File: config.mk
export PLATFORM = asap7
export DESIGN_NAME = ex_mem_buffer
export DESIGN_NICKNAME = d
export VERILOG_FILES = /design/src/rtl/ex_mem_buffer_pkg.sv /design/src/rtl/ex_mem_fifo2.sv /design/src/rtl/ex_mem_buffer.sv
export SDC_FILE = /design/constraint.sdc
export NUM_CORES = 1
export LEC_CHECK = 0
export BUFFER_PORTS_ARGS = -buffer_cell BUFx2_ASAP7_75t_R
export CAP_MARGIN = 20
export CORE_UTILIZATION = 55
export CORNER = BC
export CTS_CLUSTER_DIAMETER = 5
export DETAILED_ROUTE_END_ITERATION = 7
export MAX_ROUTING_LAYER = M5
export PLACE_DENSITY_LB_ADDON = 0.15
export SLEW_MARGIN = 20
export SYNTH_ARGS = -nofsm -noshare
export SYNTH_HDL_FRONTEND = slang
export SYNTH_SLANG_ARGS = --single-unit
File: constraint.sdc
# times in ps, capacitances in fF
create_clock -name clk -period 450 [get_ports clk]
set_clock_uncertainty 15 [all_clocks]
set_input_delay 90 -clock clk [delete_from_list [all_inputs] [get_ports clk]]
set_output_delay 90 -clock clk [all_outputs]
set_load 1 [all_outputs]
File: src/rtl/ex_mem_buffer_pkg.sv
// Shared types and constants for the EX/MEM elastic buffer.
// Entry layout and occupancy encodings used by the buffer and its FIFO.
package ex_mem_buffer_pkg;

    localparam int DATA_W = 32;
    localparam int REG_W  = 5;

    localparam logic [1:0] CNT_EMPTY = 2'd0;
    localparam logic [1:0] CNT_ONE   = 2'd1;
    localparam logic [1:0] CNT_FULL  = 2'd2;

    typedef struct packed {
        logic [DATA_W-1:0] result;
        logic              branch;
        logic [REG_W-1:0]  rd;
        logic              reg_write;
        logic              mem_read;
        logic              mem_write;
        logic [DATA_W-1:0] write_data;
    } ex_mem_t;

    localparam int ENTRY_W = $bits(ex_mem_t);

endpackage

File: src/rtl/ex_mem_fifo2.sv
// Generic two-entry FIFO over a packed word.
// Registered head output, no same-cycle bypass.
module ex_mem_fifo2 #(
    parameter int W = 8
) (
    input  logic         clk,
    input  logic         rstn,
    input  logic         enq,
    input  logic         deq,
    input  logic [W-1:0] din,
    output logic [W-1:0] dout,
    output logic [1:0]   count
);

    logic [W-1:0] mem [2];
    logic         rd_ptr;
    logic         wr_ptr;

    always_ff @(posedge clk or negedge rstn) begin
        if (!rstn) begin
            mem[0] <= '0;
            mem[1] <= '0;
            rd_ptr <= 1'b0;
            wr_ptr <= 1'b0;
            count  <= 2'd0;
        end else begin
            if (enq) begin
                mem[wr_ptr] <= din;
                wr_ptr      <= ~wr_ptr;
            end
            if (deq) begin
                rd_ptr <= ~rd_ptr;
            end
            count <= count + {1'b0, enq} - {1'b0, deq};
        end
    end

    assign dout = mem[rd_ptr];

endmodule

File: src/rtl/ex_mem_buffer.sv
// EX/MEM skid buffer: qualifies EX results into a 2-entry FIFO,
// raises ex_stall, and masks MEM controls when nothing is buffered.
module ex_mem_buffer #(
    parameter int DATA_W = ex_mem_buffer_pkg::DATA_W,
    parameter int REG_W  = ex_mem_buffer_pkg::REG_W,
    parameter int DEPTH  = 2
) (
    input  logic              clk,
    input  logic              rstn,
    input  logic              ex_valid,
    input  logic              alu_ready,
    input  logic              flush_ex,
    input  logic [DATA_W-1:0] alu_result_ex,
    input  logic              branch_alu,
    input  logic [REG_W-1:0]  rd_ex,
    input  logic              reg_write_ex,
    input  logic              mem_read_ex,
    input  logic              mem_write_ex,
    input  logic [DATA_W-1:0] write_data_ex,
    input  logic              data_ready_mem,
    output logic              ex_stall,
    output logic              mem_valid,
    output logic [DATA_W-1:0] alu_result_mem,
    output logic              branch_mem,
    output logic [REG_W-1:0]  rd_mem,
    output logic              reg_write_mem,
    output logic              mem_read_mem,
    output logic              mem_write_mem,
    output logic [DATA_W-1:0] write_data_mem,
    output logic [1:0]        buf_count
);

    import ex_mem_buffer_pkg::*;

    ex_mem_t    in_e;
    ex_mem_t    head;
    logic [1:0] count;
    logic       full;
    logic       enq;
    logic       deq;

    assign in_e = '{
        result:     alu_result_ex,
        branch:     branch_alu,
        rd:         rd_ex,
        reg_write:  reg_write_ex,
        mem_read:   mem_read_ex,
        mem_write:  mem_write_ex,
        write_data: write_data_ex
    };

    // Full is judged on the registered count so MEM ready never reaches ex_stall.
    assign full      = (count == CNT_FULL);
    assign enq       = ex_valid & alu_ready & ~flush_ex & ~full;
    assign mem_valid = (count != CNT_EMPTY);
    assign deq       = mem_valid & data_ready_mem;
    assign ex_stall  = full | (ex_valid & ~alu_ready & ~flush_ex);

    ex_mem_fifo2 #(
        .W (ENTRY_W)
    ) u_fifo (
        .clk   (clk),
        .rstn  (rstn),
        .enq   (enq),
        .deq   (deq),
        .din   (in_e),
        .dout  (head),
        .count (count)
    );

    assign buf_count      = count;
    assign alu_result_mem = head.result;
    assign branch_mem     = head.branch;
    assign rd_mem         = head.rd;
    assign write_data_mem = head.write_data;
    assign reg_write_mem  = head.reg_write & mem_valid;
    assign mem_read_mem   = head.mem_read & mem_valid;
    assign mem_write_mem  = head.mem_write & mem_valid;

    a_depth: assert property (@(posedge clk)
        DEPTH == 2 && DATA_W == ex_mem_buffer_pkg::DATA_W
        && REG_W == ex_mem_buffer_pkg::REG_W);
    a_cnt: assert property (@(posedge clk) disable iff (!rstn)
        count <= CNT_FULL);
    a_noenq: assert property (@(posedge clk) disable iff (!rstn)
        !(enq && full));
    a_valid: assert property (@(posedge clk) disable iff (!rstn)
        mem_valid == (count != CNT_EMPTY));

endmodule

==> results.md, run 1 <==
- Crit. End Element: output port
- Post-route minimum period: ~350 ps
- Die footprint: 270.4 um^2
- PortBufs: approximately 160
- Row count: between 50 and 60
- Detailed Routing Iterations Pass 1: 4
- Gr ovfl total: 0
- Synth warn: 1
- Period utilisation layout: 0.7702
- WL final: around 2400 um
- DRC: 0
- Yosys top cell by area: DFFASRHQNx1
- Max Buffers Root-to-Sink: 2
- Fmax: roughly 2900 MHz
- Critical path startpoint: u_fifo.rd_ptr
- Avg Inst Size Synth: 0.1391 um^2
- Synth top area share: 0.4955
- Num ports: approximately 160
- Initial drt markers: between 200 and 250
- Pin count of the biggest net entering global routing: 77
- Simple logic cell fraction of the synthesized area: 0.1781
- Compound-gate portion of the synthesized area: 0.2029
- Most frequent cells in the layout: BUFx2 (156), DFFASRHQNx1 (150), TIEHIx1 (150)
- Post-synthesis register bit count: 150
- H-Tree Depth: 4
- Die width: approximately 16 um
- Synth Instances: 825
- Asr flop ratio synth: 1.000
- Status: completed
- Crit path cell chain: BUFx3, BUFx16f, NAND2x1, OA21x2, BUFx2
- Max incr delay on CP: ~45 ps
- CP max-delay cell: DFFASRHQNx1
- Vias per cell: 6.788
- Setup bufs post-CTS: 0
- Worst-Skew Late Latency: approximately 60 ps
- Top delay family on crit path: buffers and inverters
- Placer Congestion: just under 0.6
- Crit Path Max Fanout: 37
- Worst r2r path cells: 4
- Number of global-route vias before repair: around 7800
- Final #Nets: approximately 1200
- Placed cell count: 1184
- Global Route Usage Sum: 0.1432
- R2r endpoint: u_fifo.mem[50]
- Xor/xnor cell area share of the yosys netlist: 0.002795
- Core ar.: between 200 and 250 um^2
- Leading cell type in the layout, fill and taps excluded: BUFx2
- Worst Setup EP: write_data_mem[25]
- CTS Sinks: 150
- Worst hold slack: ~19 ps
- Adder and majority gate portion of the synthesized area: 0
- Slew headroom: 0.5287
- Hold Fails Final Rpt: 0
- Hold Buf Count CTS: 0
- Clock transition at path regs: about 12 ps
- Drt wl/cell: 1.975 um
- CTS tree: done
- Final non-filler cell total: between 1000 and 1500
- Leak pwr: approximately 65 nW
- RR Startpoint: u_fifo.count[0]
- Setup slack, reg-to-reg: about 190 ps
- Area growth from synthesis to layout: 18.04%
- CTS Root Cell: BUFx4
- Post-synthesis sequential area ratio: 0.4955
- Max Slew Vio Count: 0
- Worst Path Required: ~350 ps
- Ranking of synthesized cells by area: DFFASRHQNx1 (50%), OA21x2 (13%), AO21x2 (6.2%)
- Chip height: around 16 um
- Max VDD drop: around 6.5 mV
- Unrepaired setup endpoints after global routing: false
- Synth Flop Type: DFFASRHQNx1
- Post-DP HPWL: approximately 1500 um
- ANT cells: 0
- Crit path DAT: about 240 ps
- Post_cts resized: 0
- PD cells: approximately 21000 nW/um^2
- Tightest Hold Check Type: input pin to async pin
- Mapped Area: around 110 um^2
- MaxCap Viol Count: 0
- First-pass GRT wire length: ~3800 um
- Final setup viols: 0
- Setup TNS: 0 ps
- Post-DRT Antenna Nets: 0
- WP depth: 5
- Vias: about 8300
- Initial Util: 0.5562
- Slew @ Worst Pin: ~150 ps
- Worst setup path class: flip-flop to output port
- Worst path bufs/invs: 3
- Share of post-route cells with drive strength above 1: 0.3897
- Cts bufs inserted: 17
- Critical path launch point type: flip-flop
- Main combinational cell family by area after synthesis: compound AO/OA/AOI/OAI gates
- Synth unique cells: 30
stage by stage:
| step | power [mW] | cell area [um^2] | utilization | setup WS [ps] |
|---|---|---|---|---|
| 6_report | 2.811 | 135.5 | 0.6566 | 103.4 |
| 3_5_place_dp | 2.344 | 130.2 | 0.6308 | 123.5 |
| 2_1_floorplan | 2.111 | 121.3 | - | 220.6 |
| 3_3_place_gp | 2.333 | 129.8 | 0.6293 | 123.9 |
| 4_1_cts | 2.814 | 135.1 | 0.6550 | 95.70 |
| 5_1_grt | 2.904 | 135.5 | 0.6566 | 95.29 |
area by class of cell:
type | count | area, um^2
fill | 1221 | 70.86
tie | 150 | 6.561
clock inverter | 10 | 0.8311
timing repair buffer | 168 | 13.15
inverter | 152 | 6.765
clock buffer | 22 | 4.155
tap | 106 | 3.091
multi-input combinational | 459 | 44.05
sequential | 150 | 56.86
power by group:
group / leakage, nW / internal (mW) / switching [mW] / total (mW)
clock: 4.51 / 0.267 / 0.205 / 0.472
sequential: 17.8 / 0.873 / 0.134 / 1.01
combinational: 42.8 / 0.722 / 0.610 / 1.33
worst reg2reg max path, delay by kind of cell (launching register included):
kind | cells | stage delay [ps]
simple gates | 1 | 43
buf+inv | 1 | 67
compound gates | 2 | 46
flops | 1 | 69
logic make-up (layout without fill, tap and decap cells):
family / Yosys count / in the layout
compound gates: 228 / 228
simple gates: 229 / 229
flops: 150 / 150
xor+xnor: 2 / 2
other cells: 1 / 150
buf+inv: 215 / 352
synthesized netlist by cell type (2+ instances only):
cell type    count
AO21x1           7
BUFx3            6
BUFx2           37
AND2x2           3
AO21x2          70
INVx1          149
AND3x1          72
OR3x1           70
NAND2x1         75
OR3x4            3
OA21x2         145
BUFx12f          8
OA211x2          3
AO32x1           2
DFFASRHQNx1    150
BUFx6f          11
flip-flops by register name (all words and copies together) (netlist names):
register / flops
u_fifo.rd_ptr: 1
u_fifo.wr_ptr: 1
u_fifo.count: 2
u_fifo.mem: 146
metal layers:
layer	routed length, um	global-route usage	part of all wire	vias up
M1	-	-	-	3053
M2	848	0.2565	0.35	4529
M3	1180	0.2211	0.49	566
M4	256	0.02501	0.11	113
M5	119	0.03845	0.050	0
M6	0	-	0	0
M7	0	-	0	-
how the worst min path moves through the flow:
stage,startpoint,to,slack [ps]
after detailed placement,u_fifo.mem[50],u_fifo.mem[50],34
after floorplan,u_fifo.mem[32],u_fifo.mem[32],33
after global routing,rstn,u_fifo.mem[4],18
after CTS,rstn,u_fifo.mem[4],22
final,rstn,u_fifo.mem[4],19
after global placement,u_fifo.mem[15],u_fifo.mem[15],34
Note: power is estimated with default switching activity, not from simulation.
==> run 2, diff against run 1 <==
clock period = 360 ps   (was 450 ps; I/O delays follow)
==> results.md, run 2 (same netlist as run 1, synthesis figures left out) <==
- Drt wl/cell: ~1.9 um
- Crit Path Max Fanout: a little under 70
- Share of post-route cells with drive strength above 1: 0.3892
- Vias per cell: about 6.8
- MaxCap Viol Count: 0
- Placer Congestion: around 0.59
- Unrepaired setup endpoints after global routing: false
- Status: completed
- Post-route minimum period: 327.7 ps
- Post_cts resized: 0
- Max Slew Vio Count: 0
- Setup bufs post-CTS: 0
- Gr ovfl total: 0
- Slew headroom: 0.5091
- Critical path launch point type: flip-flop
- Post-DP HPWL: 1464 um
- PD cells: about 26000 nW/um^2
- WL final: around 2300 um
- Worst-Skew Late Latency: a little over 60 ps
- Hold Buf Count CTS: 0
- Hold Fails Final Rpt: 0
- PortBufs: approximately 160
- Vias: 8226
- Num ports: between 150 and 200
- Initial Util: 0.5562
- Row count: 53
- Die footprint: between 200 and 300 um^2
- Worst Path Required: 273 ps
- First-pass GRT wire length: around 3700 um
- Crit path DAT: between 200 and 250 ps
- Setup TNS: 0 ps
- Leak pwr: 64.63 nW
- Regs by FF count: u_fifo.mem (146), u_fifo.count (2)
- Period utilisation layout: 0.9104
- Fmax: roughly 3100 MHz
- Pin count of the biggest net entering global routing: 77
- Cts bufs inserted: 17
- Final setup viols: 0
- Slew @ Worst Pin: 157.1 ps
- Finished Core Util: 0.6538
- Final #Nets: around 1200
- Worst setup path class: flip-flop to output port
- Largest Register: u_fifo.mem
- Number of global-route vias before repair: about 7500
- CTS tree: done
- Initial drt markers: around 170
- Tightest Hold Check Type: input pin to async pin
- Crit. End Element: output port
- Post-DRT Antenna Nets: 0
- H-Tree Depth: 4
- ANT cells: 0
- Clock transition at path regs: about 12 ps
- Leading cell type in the layout, fill and taps excluded: BUFx2
- CTS Root Cell: BUFx4
- Area growth from synthesis to layout: 17.55%
- Max FFs per register: approximately 150
- Max Buffers Root-to-Sink: 2
- Core ar.: between 200 and 250 um^2
- Chip height: ~16 um
- Die width: 16.44 um
- Max VDD drop: just over 9 mV
- Global Route Usage Sum: 0.1399
- Detailed Routing Iterations Pass 1: 2
- Overall power: ~3.5 mW
- DRC: 0
- CTS Sinks: 150
- Most frequent cells in the layout: BUFx2 (157), DFFASRHQNx1 (150), TIEHIx1 (150)
-- run 2: worst paths after layout --
kind,startpoint,endpoint,cells past startpoint,slack (ps)
max,u_fifo.rd_ptr,write_data_mem[5],4,32
min,rstn,u_fifo.mem[8],1,9
max reg2reg,u_fifo.count[0],u_fifo.mem[50],4,101
min reg2reg,u_fifo.mem[26],u_fifo.mem[26],2,34
max in group asynchronous,rstn,u_fifo.mem[107],2,229
min in group clk,write_data_ex[0],u_fifo.mem[73],2,11
-- run 2: report_power, final --
part	internal, mW	switching, mW	leakage [nW]
clock	0.309	0.241	4.08
sequential	1.09	0.164	17.8
combinational	0.897	0.759	42.8
total	2.30	1.16	64.6
-- run 2: critical path: stages, from the launching register on --
cell         delay (ps)
DFFASRHQNx1          48
BUFx6f               24
NAND2x1              31
OA21x2               19
BUFx2                14
-- run 2: area by class of cell --
cell class              instances  area (um^2)
repair buffers                169        13.01
fillers                      1169        71.43
multi-input cells             459        44.05
well taps                     106        3.091
inverters                     152        6.765
tie cells                     150        6.561
clock buffers                  22        3.937
flip-flops and latches        150        56.86
clock inverters                 8       0.6269
-- run 2: metrics by stage --
step | setup slack, ps | cells | hold WS, ps | area [um^2]
3_3_place_gp | 111.8 | 1186 | 33.61 | 130.3
4_1_cts | 54.76 | 1216 | 9.336 | 134.9
2_1_floorplan | 148.6 | 974 | 32.56 | 121.3
3_5_place_dp | 110.9 | 1186 | 33.51 | 130.3
6_report | 32.26 | 1216 | 9.020 | 134.9
5_1_grt | 42.98 | 1216 | 6.917 | 134.9
-- run 2: layer usage --
metal | routed length [um] | vias to the layer above | GRT usage
M1 | - | 3053 | -
M2 | 834 | 4514 | 0.2548
M3 | 1151 | 558 | 0.2147
M4 | 267 | 101 | 0.02899
M5 | 94 | 0 | 0.02975
M6 | 0 | 0 | -
M7 | 0 | - | -
==> run 3, diff against run 2 <==
PLACE_DENSITY = 0.83   (was not set)
PLACE_DENSITY_LB_ADDON = not set   (was 0.15)
==> results.md, run 3 (same netlist as run 1, synthesis figures left out) <==
- Status: completed
- Pin count of the biggest net entering global routing: 115
- Global Route Usage Sum: 0.1420
- Post-DRT Antenna Nets: 0
- PortBufs: between 150 and 200
- Post_cts resized: 0
- Cts bufs inserted: 17
- Vias: about 8300
- Clock transition at path regs: 12 ps
- Slew headroom: 0.4163
- Hold Buf Count CTS: 0
- PD cells: approximately 26000 nW/um^2
- Max VDD drop: 6.296 mV
- Final setup viols: 0
- MaxCap Viol Count: 0
- Post-route minimum period: around 330 ps
- Setup TNS: 0 ps
- Gr ovfl total: 0
- Placer Congestion: ~0.59
- Largest Register: u_fifo.mem
- Regs by FF count: u_fifo.mem (146), u_fifo.count (2)
- Post-DP HPWL: 1506 um
- Max Slew Vio Count: 0
- Max FFs per register: between 100 and 150
- Critical path startpoint: u_fifo.rd_ptr
- Share of post-route cells with drive strength above 1: 0.3892
- Tightest Hold Check Type: input pin to async pin
- Die width: 16.44 um
- Worst-Skew Late Latency: roughly 63 ps
- Worst setup path class: flip-flop to output port
- H-Tree Depth: 4
- Leading cell type in the layout, fill and taps excluded: BUFx2
- Initial drt markers: around 250
- Crit. End Element: output port
- Critical path launch point type: flip-flop
- CTS tree: done
- Row count: 53
- Hold Fails Final Rpt: 0
- Chip height: 16.44 um
- Crit Path Max Fanout: roughly 110
- Leak pwr: 65.40 nW
- Area growth from synthesis to layout: 18.16%
- Drt wl/cell: just under 2 um
- Max Buffers Root-to-Sink: 2
- Num ports: about 160
- ANT cells: 0
- RR Startpoint: u_fifo.count[0]
- CTS Root Cell: BUFx4
- DRC: 0
- Most frequent cells in the layout: BUFx2 (155), DFFASRHQNx1 (150), TIEHIx1 (150)
- Worst Path Required: between 200 and 300 ps
- Detailed Routing Iterations Pass 1: 4
- Setup bufs post-CTS: 0
- Period utilisation layout: 0.9086
- Die footprint: around 270 um^2
- First-pass GRT wire length: 3787 um
- Core ar.: slightly above 200 um^2
- Unrepaired setup endpoints after global routing: false
- WL final: around 2400 um
- CTS Sinks: 150
- Initial Util: 0.5562
- Final #Nets: 1176
- Fmax: 3057 MHz
- Fin worst setup slack: between 30 and 40 ps
- Crit path DAT: approximately 240 ps
- Number of global-route vias before repair: 7821
- Setup Slack @ Placement: roughly 84 ps
- Vias per cell: between 6 and 7
- Slew @ Worst Pin: between 150 and 200 ps
-- run 3: critical path, cell delays in order (launching register included) --
cell and delay (ps):
DFFASRHQNx1 51, BUFx24 33, NAND2x1 27, OA21x2 19, BUFx2 14
-- run 3: final timing paths --
path	endpoint	slack, ps	depth (start not counted)
max	write_data_mem[21]	33	4
min	u_fifo.mem[5]	2	1
max reg2reg	u_fifo.mem[121]	86	5
min reg2reg	u_fifo.mem[64]	34	2
max in group asynchronous	u_fifo.mem[121]	243	2
min in group clk	u_fifo.mem[73]	12	2
-- run 3: area by class of cell --
class	instances	area (um^2)
Fill cell	1145	70.73
Clock inverter	9	0.7727
Tie cell	150	6.561
Sequential cell	150	56.86
Inverter	152	6.765
Tap cell	106	3.091
Clock buffer	23	4.491
Multi-Input combinational cell	459	44.05
Timing Repair Buffer	167	13.01
-- run 3: where the power goes --
group	internal [mW]	leakage (nW)	total, mW	switching, mW
logic	0.903	42.8	1.66	0.756
registers	1.09	17.8	1.26	0.169
clock network	0.361	4.81	0.618	0.257
-- run 3: stage by stage --
| step | hold WS [ps] | power (mW) | cell area [um^2] | instances | util |
|---|---|---|---|---|---|
| floorplan | 32.56 | 2.639 | 121.3 | 974 | - |
| global placement | 33.36 | 2.913 | 130.3 | 1184 | 0.6317 |
| detailed placement | 33.61 | 2.928 | 130.3 | 1184 | 0.6317 |
| CTS | 10.51 | 3.544 | 135.6 | 1216 | 0.6572 |
| global route | 3.884 | 3.653 | 135.6 | 1216 | 0.6572 |
| finish | 1.840 | 3.537 | 135.6 | 1216 | 0.6572 |
-- run 3: routing by layer --
metal	part of all wire	up-vias	wire length, um	GRT usage
M6	0	0	0	-
M4	0.13	114	300	0.03679
M1	-	3051	-	-
M7	0	-	0	-
M3	0.50	634	1199	0.2247
M5	0.041	0	97	0.03052
M2	0.33	4460	786	0.2433
